[config.mk]
export PLATFORM = asap7
export DESIGN_NAME = seg7_mux_display
export DESIGN_NICKNAME = d
export VERILOG_FILES = /design/src/rtl/seg7_mux_display.sv
export SDC_FILE = /design/constraint.sdc
export NUM_CORES = 1
export LEC_CHECK = 0
export BUFFER_PORTS_ARGS = -buffer_cell BUFx2_ASAP7_75t_R
export CORE_MARGIN = 1.5
export CORE_UTILIZATION = 45
export CORNER = TC
export DETAILED_ROUTE_END_ITERATION = 8
export GPL_TIMING_DRIVEN = 0
export PLACE_DENSITY = 0.67
export SETUP_SLACK_MARGIN = 40.0
export SYNTH_ARGS = -nofsm -noshare
export SYNTH_HDL_FRONTEND = slang
export SYNTH_SLANG_ARGS = --single-unit
[constraint.sdc]
# times in ps, capacitances in fF
create_clock -name clk -period 310 [get_ports clk]
set_input_delay 15.5 -clock clk [delete_from_list [all_inputs] [get_ports clk]]
set_output_delay 15.5 -clock clk [all_outputs]
set_load 5 [all_outputs]
[src/rtl/seg7_mux_display.sv]
// Multiplexed common-anode 7-segment driver: sequential double-dabble converter,
// single-clock refresh scan, tear-free digit latch. Option: SEG7_LEADING_ZERO_BLANK_EN.

module seg7_dd_adj (
  input  logic [3:0] nib_i,
  output logic [3:0] nib_o
);
  assign nib_o = (nib_i >= 4'd5) ? nib_i + 4'd3 : nib_i;
endmodule

module seg7_mux_display #(
  parameter int NUM_DIGITS  = 4,
  parameter int IN_WIDTH    = 8,
  parameter int REFRESH_DIV = 50_000
) (
  input  logic                  clk,
  input  logic                  reset,
  input  logic [IN_WIDTH-1:0]   number,
  output logic                  busy,
  output logic                  overflow,
  output logic [6:0]            seg7,
  output logic [NUM_DIGITS-1:0] select
);

  function automatic int dec_digits(input int w);
    longint v;
    int     n;
    v = (longint'(1) << w) - 1;
    n = 1;
    for (int k = 0; k < 10; k++) begin
      if (v >= 10) begin
        v = v / 10;
        n++;
      end
    end
    return n;
  endfunction

  localparam int BCD_N = dec_digits(IN_WIDTH);
  localparam int IT_W  = $clog2(IN_WIDTH + 1);
  localparam int CNT_W = (REFRESH_DIV > 1) ? $clog2(REFRESH_DIV) : 1;
  localparam int IDX_W = (NUM_DIGITS > 1) ? $clog2(NUM_DIGITS) : 1;

  localparam logic [6:0] SEG_BLANK = 7'b1111111;
  localparam logic [6:0] SEG_DASH  = 7'b0111111;

  function automatic logic [6:0] dig7(input logic [3:0] d);
    case (d)
      4'd0:    return 7'b1000000;
      4'd1:    return 7'b1111001;
      4'd2:    return 7'b0100100;
      4'd3:    return 7'b0110000;
      4'd4:    return 7'b0011001;
      4'd5:    return 7'b0010010;
      4'd6:    return 7'b0000010;
      4'd7:    return 7'b1111000;
      4'd8:    return 7'b0000000;
      4'd9:    return 7'b0010000;
      default: return SEG_BLANK;
    endcase
  endfunction

  typedef enum logic [1:0] {S_IDLE, S_SHIFT, S_DONE} state_t;

  state_t                      state_q, state_d;
  logic [IT_W-1:0]             it_q, it_d;
  logic [IN_WIDTH-1:0]         bin_q, bin_d;
  logic [BCD_N-1:0][3:0]       bcd_q, bcd_d, bcd_adj;
  logic [NUM_DIGITS-1:0][3:0]  disp_q, disp_new;
  logic [BCD_N-1:0]            hi_nz;
  logic                        ovf_q, ovf_new;
  logic                        load, shift_en, latch;
  logic [CNT_W-1:0]            cnt_q, cnt_d;
  logic [IDX_W-1:0]            idx_q, idx_d;
  logic                        tick;
  logic [NUM_DIGITS-1:0]       blank;
  logic [NUM_DIGITS-1:0]       sel_q, sel_d;
  logic [6:0]                  seg_q, seg_d;

  // Converter FSM
  always_ff @(posedge clk) begin
    if (reset) state_q <= S_IDLE;
    else       state_q <= state_d;
  end

  always_comb begin
    state_d = state_q;
    unique case (state_q)
      S_IDLE:  state_d = S_SHIFT;
      S_SHIFT: if (it_q == IT_W'(IN_WIDTH - 1)) state_d = S_DONE;
      S_DONE:  state_d = S_IDLE;
      default: state_d = S_IDLE;
    endcase
  end

  always_comb begin
    load     = (state_q == S_IDLE);
    shift_en = (state_q == S_SHIFT);
    latch    = (state_q == S_DONE);
    busy     = shift_en;
  end

  // Double-dabble datapath: adjust every nibble, then shift {bcd, bin} left.
  for (genvar i = 0; i < BCD_N; i++) begin : g_nib
    seg7_dd_adj u_adj (.nib_i(bcd_q[i]), .nib_o(bcd_adj[i]));
    if (i < NUM_DIGITS) begin : g_shown
      assign disp_new[i] = bcd_q[i];
      assign hi_nz[i]    = 1'b0;
    end else begin : g_hidden
      assign hi_nz[i] = |bcd_q[i];
    end
  end
  for (genvar i = BCD_N; i < NUM_DIGITS; i++) begin : g_pad
    assign disp_new[i] = 4'd0;
  end
  assign ovf_new = |hi_nz;

  always_comb begin
    bin_d = bin_q;
    bcd_d = bcd_q;
    it_d  = it_q;
    if (load) begin
      bin_d = number;
      bcd_d = '0;
      it_d  = '0;
    end else if (shift_en) begin
      {bcd_d, bin_d} = {bcd_adj, bin_q} << 1;
      it_d           = it_q + IT_W'(1);
    end
  end

  always_ff @(posedge clk) begin
    if (reset) begin
      bin_q <= '0;
      bcd_q <= '0;
      it_q  <= '0;
    end else begin
      bin_q <= bin_d;
      bcd_q <= bcd_d;
      it_q  <= it_d;
    end
  end

  // All digits and overflow move together so the scan never shows a mixed value.
  always_ff @(posedge clk) begin
    if (reset) begin
      disp_q <= '0;
      ovf_q  <= 1'b0;
    end else if (latch) begin
      disp_q <= disp_new;
      ovf_q  <= ovf_new;
    end
  end

  // Refresh scan
  assign tick = (cnt_q == CNT_W'(REFRESH_DIV - 1));

  always_comb begin
    cnt_d = tick ? '0 : cnt_q + CNT_W'(1);
    idx_d = idx_q;
    if (tick) idx_d = (idx_q == IDX_W'(NUM_DIGITS - 1)) ? '0 : idx_q + IDX_W'(1);
  end

  always_ff @(posedge clk) begin
    if (reset) begin
      cnt_q <= '0;
      idx_q <= '0;
    end else begin
      cnt_q <= cnt_d;
      idx_q <= idx_d;
    end
  end

`ifdef SEG7_LEADING_ZERO_BLANK_EN
  // lz[i]: digit i and every digit above it are zero; the ones digit is never blanked
  logic [NUM_DIGITS-1:0] lz;
  for (genvar i = 0; i < NUM_DIGITS; i++) begin : g_lz
    if (i == NUM_DIGITS - 1) begin : g_top
      assign lz[i] = (disp_q[i] == 4'd0);
    end else begin : g_mid
      assign lz[i] = (disp_q[i] == 4'd0) && lz[i+1];
    end
    if (i == 0) begin : g_ones
      assign blank[i] = 1'b0;
    end else begin : g_upper
      assign blank[i] = lz[i];
    end
  end
`else
  assign blank = '0;
`endif

  always_comb begin
    sel_d = ~(NUM_DIGITS'(1) << idx_q);
    if (ovf_q)             seg_d = SEG_DASH;
    else if (blank[idx_q]) seg_d = SEG_BLANK;
    else                   seg_d = dig7(disp_q[idx_q]);
  end

  always_ff @(posedge clk) begin
    if (reset) begin
      sel_q <= '1;
      seg_q <= SEG_BLANK;
    end else begin
      sel_q <= sel_d;
      seg_q <= seg_d;
    end
  end

  assign select   = sel_q;
  assign seg7     = seg_q;
  assign overflow = ovf_q;

endmodule

==> key figures, run 1 <==
Drt
  – Drt via density: 6.39
  – Pre-Repair DR Iteration Count: 3
  – Routed len/inst: 1.67 um
  – Post-Route WL: 820 um
  – Routed Antenna Nets: 0
  – Number of DRC markers in iteration 0: 36
  – Drt drc: 0
  – Routed vias: 3144

Timing
  – Endpoints failing setup: 0
  – Fin. Hold Viols: 0
  – Final Max Slew Viols: 0
  – Unrepaired setup endpoints after global routing: true
  – Slew @ Worst Pin: 78.7 ps
  – Max-slew headroom: 0.754
  – Setup WS post-layout: 21.2 ps
  – Final Cycle Share: 0.931
  – Max Clk Rate: 3460 MHz
  – Post-route minimum period: 289 ps
  – Hold WS: 5.27 ps
  – Final Skew: 6.02 ps

Setup path
  – Startpoint types: flop
  – WP data required: 365 ps
  – Critical path's most frequent cell: OR5x1
  – Crit-path max cell delay: 64 ps
  – CP Max Fanout: 5
  – CP Cell Sequence: OR5x1, OR5x1, OR4x1, XOR2x2, AND2x4
  – Critical Path AT: 344 ps
  – Critical path class: reg -> reg
  – Buffers & Inverters on Critical Path: 0
  – Highest-delay cell along the critical path: DFFHQNx1
  – Top delay family on crit path: simple AND/OR/NAND/NOR gates
  – CP Capture Type: flop

GRT
  – Largest net degree at the start of global routing: 11
  – GRT Total Usage: 0.0606
  – GRT overflow: 0
  – First-pass GRT wire length: 1.34 mm
  – Vias in the first global route: 2966

Synthesis
  – Post-synth top area share: 0.427
  – Post-synth top area cell: DFFHQNx1
  – Synthesized area: 45.8 sq um
  – Unique masters post-synth: 29
  – Most frequent cell after synthesis: DFFHQNx1
  – Top cells by count, synth: 67 x DFFHQNx1, 42 x INVx1, 41 x NAND2x1
  – Count of state elements after synthesis: 67
  – Synth Net Count: 357
  – Ys async rst share: 0
  – Largest cells by area after synthesis: DFFHQNx1 43%, NAND2x1 7.8%, OA211x2 6.9%
  – Synth warn: 1
  – Sequential area share after synthesis: 0.427
  – Syn_area_per_cell: 0.132 sq um
  – Synthesized instance count: 347
  – Most used flip-flop cell after synthesis: DFFHQNx1

Placement
  – Port bufs: 21
  – Post-place setup slack: -6.29 ps
  – GPL Wtd Cong: 0.493
  – DPL Wire Length: 552 um

Final layout
  – Area growth syn-to-layout: 19.4%
  – # diodes: 0
  – Share of cells above drive strength 1: 0.395
  – Fill cells: 523
  – Nets@finish: 426

Worst hold path
  – Hold Path Class: in -> reg

Floorplan
  – Core Region: 97.6 sq um
  – IO Count: 23
  – Total Die Area: 171 sq um
  – Row count: 36
  – Die X: 13.1 um
  – Die Span Y: 13.1 um
  – Initial Util: 0.469

Run status
  – Status: completed

Clocking
  – CTS tree: done
  – Root Buffer: BUFx2
  – Clk slew on worst S/H paths: 34 ps
  – Worst-Skew Late Latency: 63 ps
  – CTS buffer count: 9
  – Clock tree buffer depth: 2
  – CTS H-tree lvls: 3
  – Sink Count: 67

Power and ir drop
  – PwrDens: 8760 mW/mm^2
  – P_leak: 51.4 nW
  – Worst vdd ir: 2.90 mV

Job
  – Max_cap viols: 0
==> power by group <==
part           switching (mW)  leakage (nW)  total (mW)  internal [mW]
Clock                  0.0875          1.81       0.169         0.0813
Sequential            0.00459          14.9       0.263          0.259
Combinational          0.0232          34.7      0.0467         0.0234
==> cell families after synthesis <==
logic type | count (synthesis) | synth area share
buffers and inverters | 61 | 0.0704
xor gates and xnor gates | 8 | 0.0280
other | 1 | 0.000955
AOI/OAI and AO/OA | 85 | 0.228
and+or+nand+nor | 125 | 0.246
DFF | 67 | 0.427
==> worst paths after layout <==
check	start	endpoint	slack, ps	depth (start not counted)
worst max-delay path	cnt_q[4]	cnt_q[15]	21	5
worst min-delay path	number[1]	bin_q[1]	5	5
worst max register to register	cnt_q[4]	cnt_q[15]	21	5
worst min register to register	bin_q[3]	bin_q[3]	59	1
==> layer usage <==
metal  wire, um  global-route usage
M2          351               0.139
M3          389               0.115
M7            0                   0
M6            0                   0
M5           27              0.0230
M4           51              0.0203
==> registers in the layout, indices dropped and copies added (netlist names) <==
register	flops
seg7	7
state_q	2
cnt_q	16
bcd_q	12
disp_q	12
bin_q	8
idx_q	2
select	4
it_q	4
==> worst reg2reg max path, stage by stage (launching register included) <==
cell,delay [ps]
DFFHQNx1,64
OR5x1,59
OR5x1,57
OR4x1,46
XOR2x2,37
AND2x4,18
==> cell usage in the layout (no fill, tap or decap), types with 11 or more instances in the layout <==
master | synthesis | layout
OR3x1 | 17 | 17
AOI211x1 | 11 | 11
NAND2x1 | 41 | 39
BUFx3 | 0 | 23
BUFx2 | 19 | 60
INVx1 | 42 | 39
AND3x1 | 24 | 24
AO21x1 | 23 | 23
DFFHQNx1 | 67 | 66
AND2x2 | 16 | 14
OA211x2 | 27 | 27
==> per-stage QoR <==
step	area (sq um)	setup TNS [ps]	util	power, mW	cells
after floorplan	45.8	0	-	0.304	347
after global placement	49.4	-5.29	0.506	0.312	440
after detailed placement	49.4	-6.29	0.506	0.312	440
after CTS	53.0	0	0.542	0.477	477
after global routing	54.7	0	0.560	0.492	492
final	54.7	0	0.560	0.479	492
==> cell type report <==
| cell class | instances | area (sq um) | area share |
|---|---|---|---|
| repair buffers | 58 | 4.67 | 0.0853 |
| well taps | 72 | 2.10 | 0.0384 |
| tie cells | 1 | 0.0437 | 0.000800 |
| multi-input cells | 218 | 23.3 | 0.426 |
| plain buffers | 19 | 1.62 | 0.0296 |
| inverters | 42 | 1.90 | 0.0347 |
| flip-flops and latches | 67 | 19.6 | 0.358 |
| clock buffers | 15 | 1.53 | 0.0280 |
==> what timing repair did <==
action | CTS | global route
endpoints found under the setup margin | 24 | 20
setup buffers | 14 | 8
resized for setup | 7 | 13
pin swaps | 10 | 10
cloned | 0 | 1
hold buffers | 8 | 6
hold endpoints to repair | 8 | 6
(Power assumes the default switching activity.)
==> run 2: changes to the inputs <==
Settings changed: CTS_BUF_LIST set to BUFx4_ASAP7_75t_R.
==> key figures, run 2 (synthesized netlist as in run 1, its figures left out) <==
Power and ir drop
  – P_leak: 49.3 nW
  – PwrDens: 8640 mW/mm^2
  – Overall power: 0.461 mW
  – Worst vdd ir: 2.87 mV

Clocking
  – Clk slew on worst S/H paths: 21 ps
  – Sink Count: 67
  – CTS H-tree lvls: 3
  – Worst-Skew Late Latency: 61 ps
  – Clock tree buffer depth: 2
  – CTS tree: done
  – Root Buffer: BUFx4
  – CTS buffer count: 9

Drt
  – Drt via density: 6.40
  – Number of DRC markers in iteration 0: 38
  – Drt drc: 0
  – Routed len/inst: 1.65 um
  – Post-Route WL: 794 um
  – M4 WL: 49 um
  – Pre-Repair DR Iteration Count: 3
  – WL M2: 349 um
  – Routed Antenna Nets: 0
  – DR WL M3: 372 um
  – Routed vias: 3085

Setup path
  – Critical path class: reg -> reg
  – Critical Path AT: 340 ps
  – WP data required: 360 ps
  – CP Capture Type: flop
  – Startpoint types: flop
  – CP Max Fanout: 5

Final layout
  – Multi-input logic area: 23.1 sq um
  – Top Registers: cnt_q x16, bcd_q x12, disp_q x12
  – Area growth syn-to-layout: 16.5%
  – Most common cell after layout, fill and taps aside: DFFHQNx1
  – Most flops, register: cnt_q
  – Core Util, Final: 0.546
  – Final Cell Area: 53.3 sq um
  – Sequential cell area: 19.6 sq um
  – Post-route insts no fill: 482
  – Fill cells: 531
  – # diodes: 0
  – Nets@finish: 416
  – Max reg flops: 16
  – Share of cells above drive strength 1: 0.376
  – Most frequent cells in the layout: 66 x DFFHQNx1, 44 x BUFx2, 40 x NAND2x1

Placement
  – Post-place setup slack: -6.29 ps
  – Port bufs: 21
  – Dpl cell area: 49.4 sq um
  – GPL Wtd Cong: 0.493
  – DPL Wire Length: 552 um
  – Placed cell count: 440

Timing
  – Setup WS post-layout: 20.7 ps
  – Unrepaired setup endpoints after global routing: true
  – Final Cycle Share: 0.933
  – Setup TNS: 0 ps
  – Final Skew: 3.57 ps
  – Slew @ Worst Pin: 79.1 ps
  – Max-slew headroom: 0.753
  – Hold WS: 7.08 ps
  – Final Max Slew Viols: 0
  – Fin. Hold Viols: 0
  – Max Clk Rate: 3460 MHz
  – Endpoints failing setup: 0
  – Post-route minimum period: 289 ps

Worst hold path
  – Hold Path Class: in -> reg

Floorplan
  – Initial Util: 0.469
  – Die Span Y: 13.1 um
  – Die X: 13.1 um
  – Core Region: 97.6 sq um
  – Total Die Area: 171 sq um
  – Row count: 36
  – IO Count: 23

GRT
  – Vias in the first global route: 2957
  – GRT Total Usage: 0.0591
  – GRT overflow: 0
  – First-pass GRT wire length: 1.32 mm
  – Largest net degree at the start of global routing: 11

Run status
  – Status: completed

Job
  – Max_cap viols: 0
[run 2: cell count changes in the layout (fill, tap and decap cells not counted), moves of 2 or more]
| cell | delta |
|---|---|
| INVx2 | +4 |
| BUFx2 | -16 |
| BUFx4 | +11 |
| AND2x2 | +2 |
| BUFx10 | -3 |
| AND2x4 | -2 |
| BUFx6f | -2 |
| BUFx3 | -2 |
| BUFx4f | -2 |
[run 2: worst max-delay path, cell delays in order, from the launching register on]
cell and delay (ps):
DFFHQNx1 60, OR5x1 63, OR5x1 57, OR4x1 44, XOR2x2 36, AND2x4 18
[run 2: path summary, 6_finish.rpt]
check | endpoint | slack [ps] | from | depth (start not counted)
worst max-delay path | cnt_q[15] | 21 | cnt_q[3] | 5
worst min-delay path | bin_q[0] | 7 | number[0] | 4
worst max register to register | cnt_q[15] | 21 | cnt_q[3] | 5
worst min register to register | bin_q[3] | 60 | bin_q[3] | 1
[run 2: timing repair]
action	CTS	global route
endpoints found under the hold margin	8	0
hold buffers	8	0
gates resized for setup	9	4
setup buffers	8	11
setup endpoints to repair	24	13
pin swaps	10	11
[run 2: metal layers]
metal / part of all wire / vias to the layer above / global-route usage
M5: 0.028 / 0 / 0.0208
M1: - / 1303 / -
M4: 0.062 / 25 / 0.0210
M6: 0 / 0 / 0
M3: 0.47 / 101 / 0.111
M7: 0 / - / 0
M2: 0.44 / 1656 / 0.138
[run 2: where the power goes]
part	leakage (nW)	total, mW	switching (mW)	internal [mW]
logic	32.9	0.0435	0.0223	0.0212
registers	14.9	0.264	0.00468	0.260
clock network	1.52	0.153	0.0867	0.0666
total	49.3	0.461	0.114	0.347
[run 2: final cells by class]
class,count,share of cell area
multi-input combinational,218,0.432
sequential,67,0.366
timing repair buffer,48,0.0711
tap,72,0.0394
inverter,42,0.0358
buffer,19,0.0290
clock buffer,11,0.0210
clock inverter,4,0.00437
tie,1,0.000820
==> run 3: changes to the inputs <==
Settings changed: PLACE_DENSITY 0.67 to unset, PLACE_DENSITY_LB_ADDON set to 0.2.
==> key figures, run 3 (synthesized netlist as in run 1, its figures left out) <==
Setup path
  – Crit-path max cell delay: 58 ps
  – Startpoint types: flop
  – CP Cell Sequence: OR5x1, OR5x1, OR4x1, XOR2x2, AND2x4
  – CP Max Fanout: 3
  – WP data required: 360 ps
  – Highest-delay cell along the critical path: DFFHQNx1
  – CP Capture Type: flop
  – Critical Path AT: 323 ps
  – Critical path's most frequent cell: OR5x1
  – Critical path class: reg -> reg

Timing
  – Endpoints failing setup: 0
  – Max Clk Rate: 3650 MHz
  – Slew @ Worst Pin: 84.0 ps
  – Fin. Hold Viols: 0
  – Setup TNS: 0 ps
  – Final Cycle Share: 0.883
  – Hold WS: 8.09 ps
  – Post-route minimum period: 274 ps
  – Final Skew: 4.12 ps
  – Max-slew headroom: 0.737
  – Final Max Slew Viols: 0
  – Unrepaired setup endpoints after global routing: true

Drt
  – Drt via density: 6.62
  – Routed Antenna Nets: 0
  – Routed vias: 3169
  – M4 WL: 46 um
  – Routed len/inst: 1.69 um
  – Number of DRC markers in iteration 0: 86
  – DR WL M3: 380 um
  – Pre-Repair DR Iteration Count: 2
  – Post-Route WL: 810 um
  – Drt drc: 0
  – WL M2: 358 um

Floorplan
  – Die Span Y: 13.1 um
  – IO Count: 23
  – Total Die Area: 171 sq um
  – Core Region: 97.6 sq um
  – Die X: 13.1 um
  – Initial Util: 0.469
  – Row count: 36

Power and ir drop
  – PwrDens: 8780 mW/mm^2
  – P_leak: 48.8 nW
  – Worst vdd ir: 2.86 mV
  – Overall power: 0.467 mW

Clocking
  – Root Buffer: BUFx4
  – CTS H-tree lvls: 3
  – CTS buffer count: 9
  – Clock tree buffer depth: 2
  – Sink Count: 67
  – CTS tree: done
  – Worst-Skew Late Latency: 61 ps
  – Clk slew on worst S/H paths: 22 ps

Run status
  – Status: completed

Final layout
  – Area growth syn-to-layout: 16.1%
  – # diodes: 0
  – Core Util, Final: 0.545
  – Nets@finish: 413
  – Most frequent cells in the layout: 66 x DFFHQNx1, 44 x BUFx2, 39 x INVx1, 39 x NAND2x1, 27 x OA211x2
  – Post-route insts no fill: 479
  – Share of cells above drive strength 1: 0.373
  – Max reg flops: 16
  – Most common cell after layout, fill and taps aside: DFFHQNx1
  – Top Registers: cnt_q x16, bcd_q x12, disp_q x12
  – Most flops, register: cnt_q

GRT
  – GRT Total Usage: 0.0593
  – Vias in the first global route: 2998
  – GRT overflow: 0
  – Largest net degree at the start of global routing: 11
  – First-pass GRT wire length: 1.32 mm

Placement
  – GPL Wtd Cong: 0.492
  – DPL Wire Length: 563 um
  – Placed cell count: 440
  – Port bufs: 21

Job
  – Max_cap viols: 0

Worst hold path
  – Hold Path Class: in -> reg
==> run 3: worst max-delay path: cells and delay by family, from the launching register on <==
family	cells	cell delay, ps
xor+xnor	1	36
flops	1	58
simple gates	4	169
==> run 3: layout make-up <==
class / count / area (sq um)
plain buffers: 19 / 1.52
repair buffers: 45 / 3.53
inverters: 42 / 1.90
tie cells: 1 / 0.0437
clock inverters: 3 / 0.204
fillers: 529 / 44.5
flip-flops and latches: 67 / 19.6
well taps: 72 / 2.10
clock buffers: 12 / 1.22
multi-input cells: 218 / 23.1
==> run 3: timing repair <==
item                       CTS  global route
hold buffers                 8             0
resized for setup            9             4
pin swaps                   11             2
hold endpoints to repair     8             0
setup buffers               13             3
setup endpoints to repair   24            16
==> run 3: where the power goes <==
part	switching (mW)	internal (mW)
combinational	0.0221	0.0205
clock	0.0877	0.0722
sequential	0.00464	0.260
==> run 3: metal layers <==
metal	global-route usage	share of wire
M7	0	0
M6	0	0
M5	0.0218	0.030
M4	0.0153	0.057
M3	0.113	0.47
M2	0.140	0.44
==> run 3: through the flow <==
stage | instance area, sq um | setup WS, ps
finish | 53.2 | 36.2
floorplan | 45.8 | 7.67
global route | 53.2 | 31.9
CTS | 52.8 | 34.8
detailed placement | 49.4 | -6.22
global placement | 49.4 | -5.45
==> run 3: path summary, 6_finish.rpt <==
path                            slack [ps]  startpoint  depth (start not counted)        end
worst max register to register          36    cnt_q[2]                          5  cnt_q[15]
worst min-delay path                     8   number[0]                          4   bin_q[0]
worst max-delay path                    36    cnt_q[2]                          5  cnt_q[15]
worst min register to register          60    bin_q[4]                          1   bin_q[4]
